## config.mk

```make
export PLATFORM = ihp-sg13g2
export DESIGN_NAME = soc_data_port_arbiter
export DESIGN_NICKNAME = d
export VERILOG_FILES = /design/src/rtl/soc_data_port_arbiter.sv
export SDC_FILE = /design/constraint.sdc
export NUM_CORES = 1
export LEC_CHECK = 0
export BUFFER_PORTS_ARGS = -buffer_cell sg13g2_buf_2
export CAP_MARGIN = 20
export CORE_ASPECT_RATIO = 1.4
export CORE_UTILIZATION = 32
export DETAILED_ROUTE_END_ITERATION = 7
export PLACE_DENSITY = 0.9
export SKIP_LAST_GASP = 1
export SYNTH_ARGS = -nofsm -noshare
export SYNTH_HDL_FRONTEND = slang
export SYNTH_SLANG_ARGS = --single-unit
```

## constraint.sdc

```tcl
create_clock -name clk_i -period 1.21 [get_ports clk_i]
set_input_delay 0.0605 -clock clk_i [delete_from_list [all_inputs] [get_ports clk_i]]
set_output_delay 0.0605 -clock clk_i [all_outputs]
set_load 0.005 [all_outputs]
```

## src/rtl/soc_data_port_arbiter.sv

```systemverilog
// soc_data_port_arbiter
//   Purpose : shares one OBI-style data port (req/gnt/rvalid) between N_REQ requesters.
//             Round-robin arbitration, selection locked until granted, in-order response routing.
//   Ports   : clk_i/reset_i (async, active-high); per-requester req/we/be/addr/wdata in, gnt/rvalid out;
//             rdata_o broadcast; mst_* is the shared downstream port; rsp_err_o is a sticky
//             "response with nothing outstanding" flag.
module soc_data_port_arbiter #(
  parameter int N_REQ           = 2,
  parameter int ADDR_WIDTH      = 32,
  parameter int DATA_WIDTH      = 32,
  parameter int MAX_OUTSTANDING = 2
) (
  input  logic                            clk_i,
  input  logic                            reset_i,
  input  logic [N_REQ-1:0]                req_i,
  input  logic [N_REQ-1:0]                we_i,
  input  logic [N_REQ*(DATA_WIDTH/8)-1:0] be_i,
  input  logic [N_REQ*ADDR_WIDTH-1:0]     addr_i,
  input  logic [N_REQ*DATA_WIDTH-1:0]     wdata_i,
  output logic [N_REQ-1:0]                gnt_o,
  output logic [N_REQ-1:0]                rvalid_o,
  output logic [DATA_WIDTH-1:0]           rdata_o,
  output logic                            mst_req_o,
  input  logic                            mst_gnt_i,
  output logic                            mst_we_o,
  output logic [DATA_WIDTH/8-1:0]         mst_be_o,
  output logic [ADDR_WIDTH-1:0]           mst_addr_o,
  output logic [DATA_WIDTH-1:0]           mst_wdata_o,
  input  logic                            mst_rvalid_i,
  input  logic [DATA_WIDTH-1:0]           mst_rdata_i,
  output logic                            rsp_err_o
);

  localparam int BE_W  = DATA_WIDTH / 8;
  localparam int IDX_W = (N_REQ > 1) ? $clog2(N_REQ) : 1;
  localparam int PTR_W = (MAX_OUTSTANDING > 1) ? $clog2(MAX_OUTSTANDING) : 1;
  localparam int CNT_W = $clog2(MAX_OUTSTANDING + 1);

  typedef enum logic {IDLE, HOLD} state_e;

  state_e             state_q, state_d;
  logic [IDX_W-1:0]   owner_q, owner_d;
  logic [IDX_W-1:0]   rr_ptr_q, rr_ptr_d;
  logic [IDX_W-1:0]   own_mem_q [MAX_OUTSTANDING];
  logic [IDX_W-1:0]   own_mem_d [MAX_OUTSTANDING];
  logic [PTR_W-1:0]   wr_ptr_q, wr_ptr_d;
  logic [PTR_W-1:0]   rd_ptr_q, rd_ptr_d;
  logic [CNT_W-1:0]   count_q, count_d;
  logic               rsp_err_q, rsp_err_d;

  logic [IDX_W:0]     cand_sum;
  logic [IDX_W:0]     rr_sum;
  logic [IDX_W-1:0]   rr_winner;
  logic               found;
  logic [IDX_W-1:0]   sel;
  logic [IDX_W-1:0]   drive_idx;
  logic               sel_req;
  logic               full;
  logic               hs;
  logic               pop;

  // Round-robin scan starting at rr_ptr, wrapping modulo N_REQ.
  always_comb begin
    rr_winner = '0;
    found     = 1'b0;
    cand_sum  = '0;
    for (int i = 0; i < N_REQ; i++) begin
      cand_sum = {1'b0, rr_ptr_q} + (IDX_W+1)'(i);
      if (cand_sum >= (IDX_W+1)'(N_REQ)) cand_sum = cand_sum - (IDX_W+1)'(N_REQ);
      if (!found && req_i[cand_sum[IDX_W-1:0]]) begin
        found     = 1'b1;
        rr_winner = cand_sum[IDX_W-1:0];
      end
    end
  end

  // Full uses the registered count, so a same-cycle pop cannot open a slot.
  assign full      = (count_q == CNT_W'(MAX_OUTSTANDING));
  assign sel       = (state_q == HOLD) ? owner_q : rr_winner;
  assign sel_req   = (state_q == HOLD) ? req_i[owner_q] : |req_i;
  assign mst_req_o = sel_req & ~full;
  assign hs        = mst_req_o & mst_gnt_i;
  assign pop       = mst_rvalid_i & (count_q != '0);
  assign drive_idx = mst_req_o ? sel : '0;
  assign rdata_o   = mst_rdata_i;
  assign rsp_err_o = rsp_err_q;

  // Request payload mux; slice 0 when idle.
  always_comb begin
    mst_we_o    = 1'b0;
    mst_be_o    = '0;
    mst_addr_o  = '0;
    mst_wdata_o = '0;
    for (int k = 0; k < N_REQ; k++) begin
      if (drive_idx == IDX_W'(k)) begin
        mst_we_o    = we_i[k];
        mst_be_o    = be_i[k*BE_W +: BE_W];
        mst_addr_o  = addr_i[k*ADDR_WIDTH +: ADDR_WIDTH];
        mst_wdata_o = wdata_i[k*DATA_WIDTH +: DATA_WIDTH];
      end
    end
  end

  always_comb begin
    gnt_o = '0;
    if (hs) gnt_o[sel] = 1'b1;
    rvalid_o = '0;
    if (pop) rvalid_o[own_mem_q[rd_ptr_q]] = 1'b1;
  end

  // FSM and round-robin pointer. The lock only releases on handshake or on the
  // owner withdrawing its request; a full FIFO leaves the lock in place.
  always_comb begin
    state_d  = state_q;
    owner_d  = owner_q;
    rr_ptr_d = rr_ptr_q;
    rr_sum   = {1'b0, sel} + (IDX_W+1)'(1);
    case (state_q)
      IDLE: begin
        if (mst_req_o && !mst_gnt_i) begin
          state_d = HOLD;
          owner_d = sel;
        end
      end
      HOLD: begin
        if (hs || !req_i[owner_q]) state_d = IDLE;
      end
      default: state_d = IDLE;
    endcase
    if (hs) begin
      rr_ptr_d = (rr_sum >= (IDX_W+1)'(N_REQ)) ? '0 : rr_sum[IDX_W-1:0];
    end
  end

  // Owner FIFO: records who was granted so responses route in grant order.
  always_comb begin
    own_mem_d = own_mem_q;
    wr_ptr_d  = wr_ptr_q;
    rd_ptr_d  = rd_ptr_q;
    count_d   = count_q;
    rsp_err_d = rsp_err_q | (mst_rvalid_i & (count_q == '0));
    if (hs) begin
      own_mem_d[wr_ptr_q] = sel;
      wr_ptr_d = (wr_ptr_q == PTR_W'(MAX_OUTSTANDING-1)) ? '0 : wr_ptr_q + PTR_W'(1);
    end
    if (pop) begin
      rd_ptr_d = (rd_ptr_q == PTR_W'(MAX_OUTSTANDING-1)) ? '0 : rd_ptr_q + PTR_W'(1);
    end
    case ({hs, pop})
      2'b10:   count_d = count_q + CNT_W'(1);
      2'b01:   count_d = count_q - CNT_W'(1);
      default: count_d = count_q;
    endcase
  end

  always_ff @(posedge clk_i or posedge reset_i) begin
    if (reset_i) begin
      state_q   <= IDLE;
      owner_q   <= '0;
      rr_ptr_q  <= '0;
      wr_ptr_q  <= '0;
      rd_ptr_q  <= '0;
      count_q   <= '0;
      rsp_err_q <= 1'b0;
      for (int m = 0; m < MAX_OUTSTANDING; m++) own_mem_q[m] <= '0;
    end else begin
      state_q   <= state_d;
      owner_q   <= owner_d;
      rr_ptr_q  <= rr_ptr_d;
      wr_ptr_q  <= wr_ptr_d;
      rd_ptr_q  <= rd_ptr_d;
      count_q   <= count_d;
      rsp_err_q <= rsp_err_d;
      own_mem_q <= own_mem_d;
    end
  end

endmodule

```

-- After elaboration in Yosys (flattened, before gate mapping)
Cells that the tools add are included.
- input port bits: 176
- word-level logic and storage cells: 93
- bits in registers: 10
- output and inout port bits: 107
- bitwise operators: 9
- magnitude comparators: 13
- reduce and logical (&&, ||, !) cells: 14
- add/sub/neg operators: 8
- muxes and demuxes: 37
- eq/ne operators: 3
- operators with widths (cell ; number):
    $mux W32 ; 2
    $mux W1 ; 26
    $lt A1 B2 Y1 const B ; 5
    $ge A2 B2 Y1 const B ; 4
    $logic_and A1 B1 Y1 ; 5
    $add A1 B1 Y2 const B ; 2
    $and A1 B1 Y1 ; 4
    $eq A2 B2 Y1 const B ; 2
    $mux W2 ; 2
    $mux W4 ; 1
    $not A1 Y2 ; 2
    $pmux W2 S2 ; 1
    $reduce_bool A2 Y1 ; 2
    $demux W1 S1 ; 3
    $logic_not A1 Y1 ; 3
    $add A1 B1 Y1 const B ; 2
    $add A2 B1 Y2 const B ; 1
    $bwmux W2 ; 1
    $eq A2 B1 Y1 const B ; 1
    $ge A1 B1 Y1 const B ; 2
    $ge A1 B2 Y1 const B ; 1
    $logic_not A2 Y1 ; 1
    $lt A2 B1 Y1 const B ; 1
    $not A1 Y1 ; 2
    7 further kinds ; 8

-- Depth between registers and ports, before layout
Gate-level depths: netlist of run 1.
- word-level depth: 14
- depth in mapped cells: 7
- gate-level depth less buffers: 4

-- Worst setup path after synthesis of run 1
OpenSTA, ideal clock, no wires.
- path kind: flip-flop to output port
- start point: reg owner_q
- end point: out mst_wdata_o[10]
- data arrival time: 1.018 ns
- required time: 1.150 ns
- slack: 0.132 ns
- path buffers: 3
- cell stages (with the launch flop): 8
- cell sequence: dfrbpq_1 > nand2b_2 > a21oi_2 > nor4_2 > buf_8 > buf_16 > buf_16 > mux2_1
- word-level cells in the longest chain between the ends: 6
- elaborated cells on any way between the ends: 7
- those cells by class: mux: 6; bitwise: 1
- RTL lines (what ; line ; text):
    start, declared ; 42 ; logic [IDX_W-1:0] owner_q, owner_d;
    start signal, assigned ; 168 ; owner_q <= owner_d;
    $mux W1 (implied by the code) (2 in a row) ; 80 ; assign sel_req = (state_q == HOLD) ? req_i[owner_q] : |req_i;
    $mux W1 ; 80 ;
    $and A1 B1 Y1 ; 81 ; assign mst_req_o = sel_req & ~full;
    $mux W1 * ; 84 ; assign drive_idx = mst_req_o ? sel : '0;
    $mux W32 * ; 95 ; if (drive_idx == IDX_W'(k)) begin
    end, declared ; 28 ; output logic [DATA_WIDTH-1:0] mst_wdata_o,
Mark *: on every way between the ends. The rest lies on a longest branch, timed or not. The select of a mux whose other input is x is not followed.

-- Worst setup path after layout of run 1
- start point: reg state_q
- end point: out mst_addr_o[8]
- word-level cells in the longest chain between the ends: 4
- elaborated cells on any way between the ends: 5
- those cells by class: mux: 4; bitwise: 1
- RTL lines (what ; line ; text):
    start, declared ; 41 ; state_e state_q, state_d;
    start signal, assigned ; 167 ; state_q <= state_d;
    $mux W1 ; 80 ;
    $and A1 B1 Y1 ; 81 ;
    $mux W1 * ; 84 ;
    $mux W32 * ; 95 ;
    end, declared ; 27 ; output logic [ADDR_WIDTH-1:0] mst_addr_o,
Mark *: on every way between the ends. The rest lies on a longest branch, timed or not.

==> results of run 1 <==
## report_power, final
part	switching [W]	internal, W
sequential	0.0000541	0.000616
combinational	0.000879	0.00169
clock	0.0000665	0.0000908
## per-layer routing
layer	GRT usage	vias up	share of wire	routed length, um
Metal1	-	1043	-	-
Metal2	0.276	1082	0.52	7450
Metal3	0.158	98	0.43	6220
Metal5	0	-	0	0
Metal4	0	0	0.045	644
## worst max path at each step
stage / endpoint / slack (ps) / cells after the start
global placement: mst_addr_o[0] / 30 / 7
global route: mst_addr_o[21] / -240 / 9
detailed placement: mst_addr_o[8] / -4 / 8
finish: mst_addr_o[8] / -190 / 9
CTS: mst_be_o[0] / -110 / 7
floorplan: mst_wdata_o[10] / 130 / 7
## cells in the mapped netlist (3+ instances only)
master and n:
mux2_1 63, buf_1 32, dfrbpq_1 10, mux2_2 10, nor2_1 8, buf_8 6, nand2_1 5, nor3_1 5
nor4_1 4, a21oi_1 3, inv_1 3
## area by class of cell
cell class | instances | area (um^2) | area share
Clock buffer | 3 | 43.5 | 0.00847
Inverter | 3 | 16.3 | 0.00317
Sequential cell | 10 | 492 | 0.0956
Timing Repair Buffer | 256 | 2740 | 0.533
Multi-Input combinational cell | 123 | 1850 | 0.360
## what timing repair did
item	in CTS	in global routing
pin swaps	2	2
resized for setup	31	9
setup buffers	8	4
hold endpoints to repair	0	0
cloned	0	0
setup endpoints to repair	68	70
## per-stage QoR
stage / std cells / setup WS (ps) / utilization / hold WS, ps
after floorplan: 176 / 132 / - / 147
after global placement: 381 / 25.7 / 0.533 / 121
after detailed placement: 381 / -3.62 / 0.533 / 121
after CTS: 392 / -107 / 0.583 / 76.3
after global routing: 395 / -236 / 0.596 / 77.4
final: 395 / -191 / 0.596 / 81.0
## state kept, by name, summed over array words and instances (netlist names)
register,cells
state_q,1
wr_ptr_q,1
rr_ptr_q,1
rd_ptr_q,1
count_q,2
rsp_err_o,1
owner_q,1
own_mem_q,2
## kinds of logic (layout without fill, tap and decap cells)
family,after synthesis,in the layout,synth area share
AO/OA/AOI/OAI,9,9,0.0348
flip-flops,10,10,0.174
multiplexers,73,73,0.477
buffers and inverters,43,262,0.171
XOR/XNOR,3,3,0.0155
AND/OR/NAND/NOR,38,38,0.129
## critical path, delay by kind of cell (launching register included)
kind	cells	cell delay (ps)
buf+inv	5	490
simple gates	2	230
flops	1	210
mux	1	190
compound gates	1	70
## cells in the final DEF (no fill, tap or decap)
master    synthesis  layout
a21o_1            1       1
a21oi_1           3       3
a21oi_2           1       1
a221oi_1          1       1
a22oi_1           1       1
and2_1            2       2
and3_1            1       1
buf_1            32      19
buf_16            2       9
buf_2             0     218
buf_4             0       5
buf_8             6       8
dfrbpq_1         10       9
dfrbpq_2          0       1
inv_1             3       3
mux2_1           63      63
mux2_2           10      10
nand2_1           5       5
nand2b_1          2       2
nand2b_2          1       1
nand3_1           2       2
nand3b_1          1       1
nor2_1            8       7
nor2_2            0       1
nor2b_1           2       2
nor2b_2           1       1
nor3_1            5       5
nor4_1            4       4
nor4_2            1       1
o21ai_1           2       2
or2_1             2       2
or4_1             1       1
xnor2_1           1       1
xor2_1            2       2
==> results, run 1 <==
- The run finished, with violations left.
- The final reports fail on setup timing.
- Data on the critical path is required at its endpoint by 1150 ps.
- During placement, the flow inserted port buffers numbering 218.
- After clock tree synthesis, the flow added hold-fix buffers numbering 0.
- The number of warnings issued by yosys is 1.
- The post-place instance area is 0.00460 mm^2.
- The via count of the first global-routing pass is 2116.
- The worst setup path is captured at an output pin.
- The number of endpoints with negative hold slack in the final report was 0.
- The launching instance or port of the critical path is state_q.
- In the finished design, the share of the clock period the worst path needs comes to 1.16.
- Routability-driven placement finished with a final weighted congestion of 0.524.
- The die covers 0.0167 mm^2.
- For this run, the total global-route usage over all layers was measured as 0.106.
- For the pin with the worst max-slew slack, the measured transition is 219 ps.
- In the final layout, the share of cells above drive strength 1 is 0.648.
- Of the synthesized area, sequential elements account for 0.174.
- The worst setup path is of the reg -> out kind.
- The residual overflow from global routing is 0.
- STA classifies the critical path startpoint as a register.
- The HPWL after detailed placement is 12.2 mm.
- STA puts the critical path data arrival time at 1340 ps.
- With fillers left out, the area of the finished cells amounts to 0.00514 mm^2.
- Using the TritonRoute via totals, the vias-per-cell ratio works out to 5.63.
- Entering global routing, the biggest net connects 9 pins.
- The synthesis-to-finish area growth is 82.5%.
- The root buffer cell is buf_4.
- The core region area is 0.00863 mm^2.
- The residual DRC count is 0.
- The count of antenna-violating nets left after detailed routing is 0.
- The die is 114 um wide.
- The power density of the placed cells is 661 mW/mm^2.
- Setup slack on the critical path of the routed design comes to -191 ps.
- The number of iterations in the first detailed-routing pass is 4.
- Counting the buffers created by CTS gives 3.
- After synthesis, the cell types taking the most area are mux2_1 (41%), dfrbpq_1 (17%), buf_1 (8.2%).
- The max-cap check violation count is 0.
- Counting every net in the synthesized netlist gives 352.
- The stage delay of the slowest cell on the critical path is 210 ps.
- The number of buffers between clock root and the deepest sink is 2.
- In the final design database the tool counted 573 nets.
- The setup TNS is -9430 ps.
- The startpoint identified for the worst register-to-register timing path is owner_q.
- After the first detailed-routing iteration, the DRC count stood at 162.
- The analysis attributes to cell leakage a power of 276 nW.
- The repair_antennas step left the layout with diodes totalling 0.
- The post-route clock skew is 1.90 ps.
- Derived from the worst setup path, the maximum achievable clock frequency is 714 MHz.
- The startpoint of the worst hold path is mst_rvalid_i.
- The final route contains 2223 vias.
- The count of endpoints failing setup in the final report is 69.
- The count of fill cells added during filler insertion is 446.
- The total of flip-flops plus latches after synthesis is 10.
- The share of the synthesized area in the top cell type is 0.406.
- The flow inserted 0 tap cells.
- The path class of the tightest hold or removal check is in -> reg.
- The number of sinks handled by clock tree synthesis is 10.
- The main flop type after synthesis is dfrbpq_1.
- The maximum vdd ir drop is 7.13 mV.
- The post-synthesis instance area is 0.00282 mm^2.
- The hold path depth is 2.
- The number of core rows is 29.
- The routed design could run at a clock period as short as 1400 ps.
- The first-pass GRT wire length is 18.7 mm.
- The floorplan die height is 146 um.
- Of all cell types, the one taking the most synthesized area is mux2_1.
- A synthesized cell averages 16.0 um^2.
- Walking the worst path, the cells encountered are buf_1 -> nand2b_2 -> a21oi_2 -> nor4_2 -> buf_8 -> buf_16 -> buf_16 -> mux2_1 -> buf_2.
- In this run the worst path has a maximum fanout of 8.
- The gate count after technology mapping is 176.
- The maximum level of the CTS H-tree is 1.
- The latest clock arrival within the worst-skew pair is 160 ps.
- The initial antenna violation count was 0.
- The worst hold endpoint is count_q[1].
- The total length of routed wires is 14.3 mm.
- The clock transition at the registers of the reported paths is 40 ps.
- The cell type of the slowest stage on the worst timing path is dfrbpq_2.
- Setup repair after global routing could not meet its margin everywhere.
- The number of different library cells used by synthesis comes to 30.
- The number of max-fanout violations in the final report is 0.
- The cell that appears most often on the critical path is buf_16.
- The final-report max-slew violation count is 0.
- The cell depth of the worst flop-to-flop path is 7.
- The worst register-to-register path has a setup slack of 150 ps.
- TritonCTS built the clock tree.
- For this configuration, the core starts out at a cell density of 0.327.
- The I/O pin count is 283.
- The power after layout is 0.00340 W.
- The end of the worst register-to-register path is own_mem_q[1].
- The worst slew slack as a fraction of its limit is 0.913.
- The routed length per instance is 36.3 um.
Power figures use the tool's default switching activity.
==> run 2, diff against run 1 <==
==> constraint.sdc (replaced) <==
create_clock -name clk_i -period 1.42 [get_ports clk_i]
set_input_delay 0.071 -clock clk_i [delete_from_list [all_inputs] [get_ports clk_i]]
set_output_delay 0.071 -clock clk_i [all_outputs]
set_load 0.005 [all_outputs]
==> run 2 against run 1 <==
The run now ends clean. Via count decreased by 7.7%. Clock power decreased by 13%. Utilization decreased by 5.6 points. First-iteration DRC count decreased by 18%. Register-to-register slack improved by 60 ps. Cell count decreased by 5.1%. Total power decreased by 28%. Critical path depth decreased by 1. Worst hold slack improved by 7.6 ps. Critical endpoint is now mst_addr_o[17].
==> results, run 2 (same netlist as run 1, synthesis figures left out) <==
- The final non-filler cell total came to 375 (was 395).
- Top flop regs: count_q (2), own_mem_q (2) (unchanged).
- The setup TNS is 0 ps (was -9430 ps).
- The number of buffers between clock root and the deepest sink is 2 (unchanged).
- The post-route clock skew is 1.65 ps (was 1.90 ps).
- The global-route Metal3 utilization is 0.149 (was 0.158).
- The transition at the pin with the smallest max-transition slack was 230 ps (was 219 ps).
- The final-report max-slew violation count is 0 (unchanged).
- The count of endpoints failing setup in the final report was 0 (was 69).
- The power density of the placed cells is 525 mW/mm^2 (was 661 mW/mm^2).
- Of the available clock period, the critical path in the final layout requires 0.959.
- The element type at the critical path start was a register (unchanged).
- The maximum level of the CTS H-tree was 1 (unchanged).
- The worst hold slack is 88.7 ps (was 81.0 ps).
- The first-pass GRT wire length was 16.9 mm (was 18.7 mm).
- The number of iterations in the first detailed-routing pass is 4 (unchanged).
- The Metal2 global-route usage was 0.240 (was 0.276).
- The number of antenna diodes is 0 (unchanged).
- Timing would allow up to 734 MHz.
- The synthesis-to-finish area growth is 65.4% (was 82.5%).
- The initial detailed-routing violation count is 133 (was 162).
- The via count normalized by instance count was 5.47 (was 5.63).
- The via count of the first global-routing pass was 1999 (was 2116).
- The number of endpoints with negative hold slack in the final report is 0 (unchanged).
- The area of the die is 0.0167 mm^2 (unchanged).
- The largest net degree at the start of global routing was 9 (unchanged).
- The maximum vdd ir drop was 3.20 mV (was 7.13 mV).
- The clock transition at the registers of the reported paths was 40 ps (about the same).
- The core region area is 0.00863 mm^2 (unchanged).
- The static leakage power was 289 nW (was 276 nW).
- The routed length per instance is 35.1 um (was 36.3 um).
- The total number of tap cells is 0 (unchanged).
- The global-route total usage across every layer is 0.0957 (was 0.106).
- The number of nets in the finished design is 553 (was 573).
- The kind of end point of the critical path is an output pin (unchanged).
- The count of buffers inserted at the top-level ports is 218 (unchanged).
- The total of hold buffers inserted after clock tree synthesis is 0 (unchanged).
- The initial cell density of the core is 0.327 (unchanged).
- The routability congestion estimate is 0.514 (was 0.524).
- The worst slew slack as a fraction of its limit came to 0.908 (was 0.913).
- Status: finished, final reports clean (was complete, but fails checks).
- The HPWL after detailed placement is 11.9 mm (was 12.2 mm).
- The TritonCTS buffer count was 3 (unchanged).
- The total length of routed wires is 13.2 mm (was 14.3 mm).
- Top library cells by usage in the layout, fill and taps aside: buf_2 (220), mux2_1 (63), mux2_2 (10) (was buf_2 (218), mux2_1 (63), buf_1 (19)).
- The critical path data required time is 1350 ps (was 1150 ps).
- The cell type of the slowest stage on the worst timing path is dfrbpq_2 (unchanged).
- The signal arrival time at the worst endpoint is 1290 ps (was 1340 ps).
- The floorplan die height came to 146 um (unchanged).
- The I/O pin count is 283 (unchanged).
- The max-cap check violation count came to 0 (unchanged).
- The most frequent standard cell in the layout excluding fill and tap cells is buf_2 (unchanged).
- Setup repair after global routing missed its margin: yes (unchanged).
- The residual overflow from global routing is 0 (unchanged).
- The kind of path behind the tightest hold check is in -> reg (unchanged).
- The classification of the worst setup path is reg -> out (unchanged).
- The cell repeated most along the worst path is buf_8 (was buf_16).
- The initial antenna violation count was 0 (unchanged).
- The number of max-fanout violations in the final report is 0 (unchanged).
- The number of core rows is 29 (unchanged).
- Crit path cell chain: nand2b_2 -> a21oi_2 -> nor4_2 -> buf_8 -> buf_8 -> buf_8 -> mux2_1 -> buf_2 (was buf_1 -> nand2b_2 -> a21oi_2 -> nor4_2 -> buf_8 -> buf_16 -> buf_16 -> mux2_1 -> buf_2).
- The residual DRC count was 0 (unchanged).
- The layout cell share with drive strength beyond 1 is 0.661 (was 0.648).
- The CTS tree is done (unchanged).
- The minimum period implied by the final worst setup slack is 1360 ps.
- The maximum fanout along the worst path is 8 (unchanged).
- The number of sinks handled by clock tree synthesis is 10 (unchanged).
- The most utilized layer in the global route result is Metal2 (unchanged).
- The latest clock arrival within the worst-skew pair is 170 ps (was 160 ps).
- The count of fill cells added during filler insertion is 494 (was 446).
- The root buffer cell is buf_4 (unchanged).
- The count of antenna-violating nets left after detailed routing is 0 (unchanged).
- The total number of vias is 2052 (was 2223).
- The Metal4 routing resource usage after global routing is 0.00165 (was 0).
- The stage delay of the slowest cell on the critical path is 210 ps (about the same).
- The count of placed standard cells including taps is 371 (was 381).
- The die extent in x came to 114 um (unchanged).
-- run 2: cell types whose count changed in the layout (fill, tap and decap cells not counted), sizes merged --
cell,previous run,this run
buf,259,239
-- run 2: final cells by class --
type                       count  area [um^2]  share of cell area
timing repair buffer         236         2260               0.485
clock buffer                   3         43.5             0.00935
inverter                       3         16.3             0.00350
multi-input combinational    123         1850               0.396
sequential                    10          494               0.106
-- run 2: critical path: cells and delay by family, from the launching register on --
kind,cells,cell delay [ps]
and+or+nand+nor,2,280
AOI/OAI and AO/OA,1,70
buffers and inverters,4,400
muxes,1,180
DFF,1,210
-- run 2: worst paths after layout --
kind                         startpoint        endpoint  slack, ps  cells after the start
max                             owner_q  mst_addr_o[17]         60                      8
min                        mst_rvalid_i      count_q[1]         90                      2
max reg2reg                  count_q[0]        rr_ptr_q        210                      5
min reg2reg                    rd_ptr_q        rd_ptr_q        290                      1
max in group asynchronous       reset_i      count_q[0]        980                      3
min in group asynchronous       reset_i       rsp_err_o        140                      2
-- run 2: what timing repair did --
item,CTS,global route
setup endpoints to repair,45,40
resized for setup,13,6
setup buffers,1,1
pin swaps,1,1
-- run 2: where the power goes --
part	switching [W]	internal (W)	total, W
clock network	0.0000593	0.0000774	0.000137
registers	0.0000561	0.000527	0.000584
logic	0.000629	0.00110	0.00172
total	0.000745	0.00170	0.00245
-- run 2: metrics by stage --
| stage | utilization | instance area (um^2) | setup slack, ps | power [W] |
|---|---|---|---|---|
| floorplan | - | 2820 | 331 | 0.00167 |
| global placement | 0.521 | 4490 | 118 | 0.00212 |
| detailed placement | 0.521 | 4490 | 71.1 | 0.00216 |
| CTS | 0.535 | 4620 | 3.84 | 0.00240 |
| global route | 0.540 | 4660 | -14.6 | 0.00258 |
| finish | 0.540 | 4660 | 57.6 | 0.00245 |
-- run 2: layer usage --
layer   routed length [um]  share of wire
Metal5                   0              0
Metal4                 322          0.024
Metal3                6050           0.46
Metal2                6810           0.52
==> run 3, diff against run 2 <==
--- a/config.mk
+++ b/config.mk
@@ -5,12 +5,13 @@
 export SDC_FILE = /design/constraint.sdc
 export NUM_CORES = 1
 export LEC_CHECK = 0
+export ABC_AREA = 1
 export BUFFER_PORTS_ARGS = -buffer_cell sg13g2_buf_2
 export CAP_MARGIN = 20
 export CORE_ASPECT_RATIO = 1.4
-export CORE_UTILIZATION = 32
+export CORE_UTILIZATION = 33
 export DETAILED_ROUTE_END_ITERATION = 7
-export PLACE_DENSITY = 0.9
+export PLACE_DENSITY = 0.91
 export SKIP_LAST_GASP = 1
 export SYNTH_ARGS = -nofsm -noshare
 export SYNTH_HDL_FRONTEND = slang
==> run 3 against run 2 <==
Critical path type unchanged. Clock skew is 0.53 ps higher. Die area is 0.66% higher. Sequential share of layout area is 0.35 points lower. Largest cell class unchanged.
==> results, run 3 <==
- The number of core rows is 29 (unchanged).
- The synthesis-to-finish area growth is 64.3% (was 65.4%).
- The count of placed standard cells including taps came to 521 (was 371).
- The share of the synthesized area in the top cell type is 0.226 (was 0.406).
- The layout cell share with drive strength beyond 1 was 0.474 (was 0.661).
- The residual DRC count came to 0 (unchanged).
- The number of antenna diodes came to 0 (unchanged).
- The latest clock arrival within the worst-skew pair is 170 ps (about the same).
- The post-route cell area came to 0.00482 mm^2 (was 0.00466 mm^2).
- The element type at the critical path start is a register (unchanged).
- The maximum vdd ir drop is 12.6 mV (was 3.20 mV).
- The kind of path behind the tightest hold check was in -> reg (unchanged).
- The post-synth net total is 501 (was 352).
- The post-synthesis instance area is 0.00293 mm^2 (was 0.00282 mm^2).
- Top flop regs: count_q (2), own_mem_q (2) (unchanged).
- The maximum clock rate came to 748 MHz (was 734 MHz).
- The classification of the worst setup path is reg -> out (unchanged).
- The post-place instance area is 0.00465 mm^2 (was 0.00449 mm^2).
- The count of endpoints failing setup in the final report is 0 (unchanged).
- The number of iterations in the first detailed-routing pass is 4 (unchanged).
- The I/O pin count was 283 (unchanged).
- The worst slew slack as a fraction of its limit is 0.886 (was 0.908).
- The via count of the first global-routing pass is 2384 (was 1999).
- The residual overflow from global routing is 0 (unchanged).
- The count of buffers inserted at the top-level ports is 218 (unchanged).
- The number of endpoints with negative hold slack in the final report came to 0 (unchanged).
- The global-route total usage across every layer is 0.0874 (was 0.0957).
- The most numerous cell in the Yosys netlist is nand2_1 (was mux2_1).
- The transition at the pin with the smallest max-transition slack was 287 ps (was 230 ps).
- Largest cells by area after synthesis: o21ai_1 (23%), nand2_1 (22%), dfrbpq_1 (17%) (was mux2_1 (41%), dfrbpq_1 (17%), buf_1 (8.2%)).
- The most frequent standard cell in the layout excluding fill and tap cells is buf_2 (unchanged).
- The static leakage power came to 280 nW (was 289 nW).
- The floorplan die height was 147 um (was 146 um).
- The gate count after technology mapping came to 325 (was 176).
- The total number of tap cells is 0 (unchanged).
- The initial cell density of the core is 0.338 (was 0.327).
- The core region area is 0.00868 mm^2 (was 0.00863 mm^2).
- The routed length per instance came to 21.9 um (was 35.1 um).
- The final non-filler cell total came to 525 (was 375).
- Ranking of synthesized cells by instance count: nand2_1 (89), inv_1 (78), o21ai_1 (73) (was mux2_1 (63), buf_1 (32), dfrbpq_1 (10), mux2_2 (10), nor2_1 (8)).
- The root buffer cell is buf_4 (unchanged).
- The clock transition at the registers of the reported paths is 40 ps (about the same).
- The total of hold buffers inserted after clock tree synthesis came to 0 (unchanged).
- The routability congestion estimate was 0.617 (was 0.514).
- The maximum fanout along the worst path is 8 (unchanged).
- The total of flip-flops plus latches after synthesis is 10 (unchanged).
- The initial antenna violation count is 0 (unchanged).
- The HPWL after detailed placement is 10.4 mm (was 11.9 mm).
- The proportion of synthesized chip area in sequential cells is 0.167 (was 0.174).
- The kind of end point of the critical path is an output pin (unchanged).
- The total length of routed wires is 11.5 mm (was 13.2 mm).
- The number of nets in the finished design is 703 (was 553).
- The critical path data required time is 1350 ps (about the same).
- Status: finished, final reports clean (unchanged).
- The minimum period implied by the final worst setup slack came to 1340 ps (was 1360 ps).
- The die extent in x was 115 um (was 114 um).
- The max-cap check violation count is 0 (unchanged).
- The number of max-fanout violations in the final report is 0 (unchanged).
- The signal arrival time at the worst endpoint is 1270 ps (was 1290 ps).
- The number of sinks handled by clock tree synthesis was 10 (unchanged).
- The maximum level of the CTS H-tree is 1 (unchanged).
- The total number of vias came to 2497 (was 2052).
- The final-report max-slew violation count was 0 (unchanged).
- The largest net degree at the start of global routing is 9 (unchanged).
- The number of buffers between clock root and the deepest sink was 2 (unchanged).
- The TritonCTS buffer count is 3 (unchanged).
- The post-route clock skew was 2.18 ps (was 1.65 ps).
- The CTS tree is done (unchanged).
- The main flop type after synthesis is dfrbpq_1 (unchanged).
- The final cycle utilization of the critical path is 0.941 (was 0.959).
- The power density of the placed cells is 617 mW/mm^2 (was 525 mW/mm^2).
- The number of warnings issued by yosys is 1 (unchanged).
- The via count normalized by instance count is 4.76 (was 5.47).
- The cell taking the most area after synthesis is o21ai_1 (was mux2_1).
- The first-pass GRT wire length is 16.3 mm (was 16.9 mm).
- The count of antenna-violating nets left after detailed routing is 0 (unchanged).
- Top library cells by usage in the layout, fill and taps aside: buf_2 (229), nand2_1 (87), inv_1 (78) (was buf_2 (220), mux2_1 (63), mux2_2 (10)).
- Setup repair after global routing missed its margin: yes (unchanged).
- The average cell area after synthesis was 9.02 um^2 (was 16.0 um^2).
- The distinct cell type count of the synthesized netlist is 18 (was 30).
- The area of the die is 0.0168 mm^2 (was 0.0167 mm^2).
- The initial detailed-routing violation count is 104 (was 133).
[run 3: cell count changes after synthesis, sizes merged, moves of 2 or more]
cell | before | now
nor3 | 5 | 1
nand2 | 5 | 92
buf | 40 | 48
mux2 | 73 | 0
o21ai | 2 | 73
nand2b | 3 | 5
nand3 | 2 | 4
nor4 | 5 | 0
inv | 3 | 79
nor2b | 3 | 1
nor2 | 8 | 4
or2 | 2 | 0
[run 3: per-layer routing]
layer	vias to the layer above	global-route usage	routed length (um)
Metal5	-	0	7
Metal4	2	0.00164	273
Metal3	64	0.151	5370
Metal2	1087	0.201	5870
Metal1	1344	-	-
[run 3: kinds of logic after synthesis]
group	Yosys count	share of synthesized area
XOR/XNOR	3	0.0149
AND/OR/NAND/NOR	109	0.282
AO/OA/AOI/OAI	76	0.235
flip-flops	10	0.167
buffers and inverters	127	0.301
[run 3: stage by stage]
step / setup TNS (ps) / util / total power (W) / setup WS (ps) / hold slack [ps]
finish: 0 / 0.555 / 0.00297 / 83.8 / 85.5
CTS: 0 / 0.545 / 0.00286 / 7.46 / 81.4
global placement: 0 / 0.536 / 0.00259 / 220 / 142
global route: -39.3 / 0.555 / 0.00322 / -15.8 / 77.9
detailed placement: 0 / 0.536 / 0.00266 / 103 / 142
floorplan: 0 / - / 0.00176 / 509 / 178
[run 3: critical path, cell delays in order, from the launching register on]
cell and delay [ps]:
dfrbpq_2 200, nand2_2 60, nand2_1 50, nand2_2 70, nand2_2 50, nand2_2 60, inv_2 50, nand2_2 50
buf_8 90, buf_4 90, buf_2 110, o21ai_1 100, buf_2 100
[run 3: cell type report]
type / instances / area [um^2]
Clock buffer: 3 / 43.5
Multi-Input combinational cell: 188 / 1570
Sequential cell: 10 / 494
Inverter: 79 / 432
Fill cell: 509 / 3860
Timing Repair Buffer: 245 / 2280
[run 3: timing repair]
| item | in CTS | in global routing |
|---|---|---|
| resized for setup | 11 | 19 |
| pin swaps | 1 | 6 |
| endpoints found under the setup margin | 41 | 64 |
| setup buffers | 0 | 1 |
[run 3: power breakdown]
part	internal, W	total, W	switching (W)
registers	0.000555	0.000613	0.0000580
logic	0.00108	0.00223	0.00114
clock network	0.0000774	0.000135	0.0000575
total	0.00172	0.00297	0.00126
[run 3: path summary, 6_finish.rpt]
kind	endpoint	start	depth (start not counted)	slack, ps
max	mst_addr_o[15]	state_q	12	80
min	rsp_err_o	mst_rvalid_i	3	90
max reg2reg	own_mem_q[0]	state_q	8	280
min reg2reg	rsp_err_o	rsp_err_o	1	280
max in group asynchronous	count_q[1]	reset_i	3	990
min in group asynchronous	rsp_err_o	reset_i	2	140
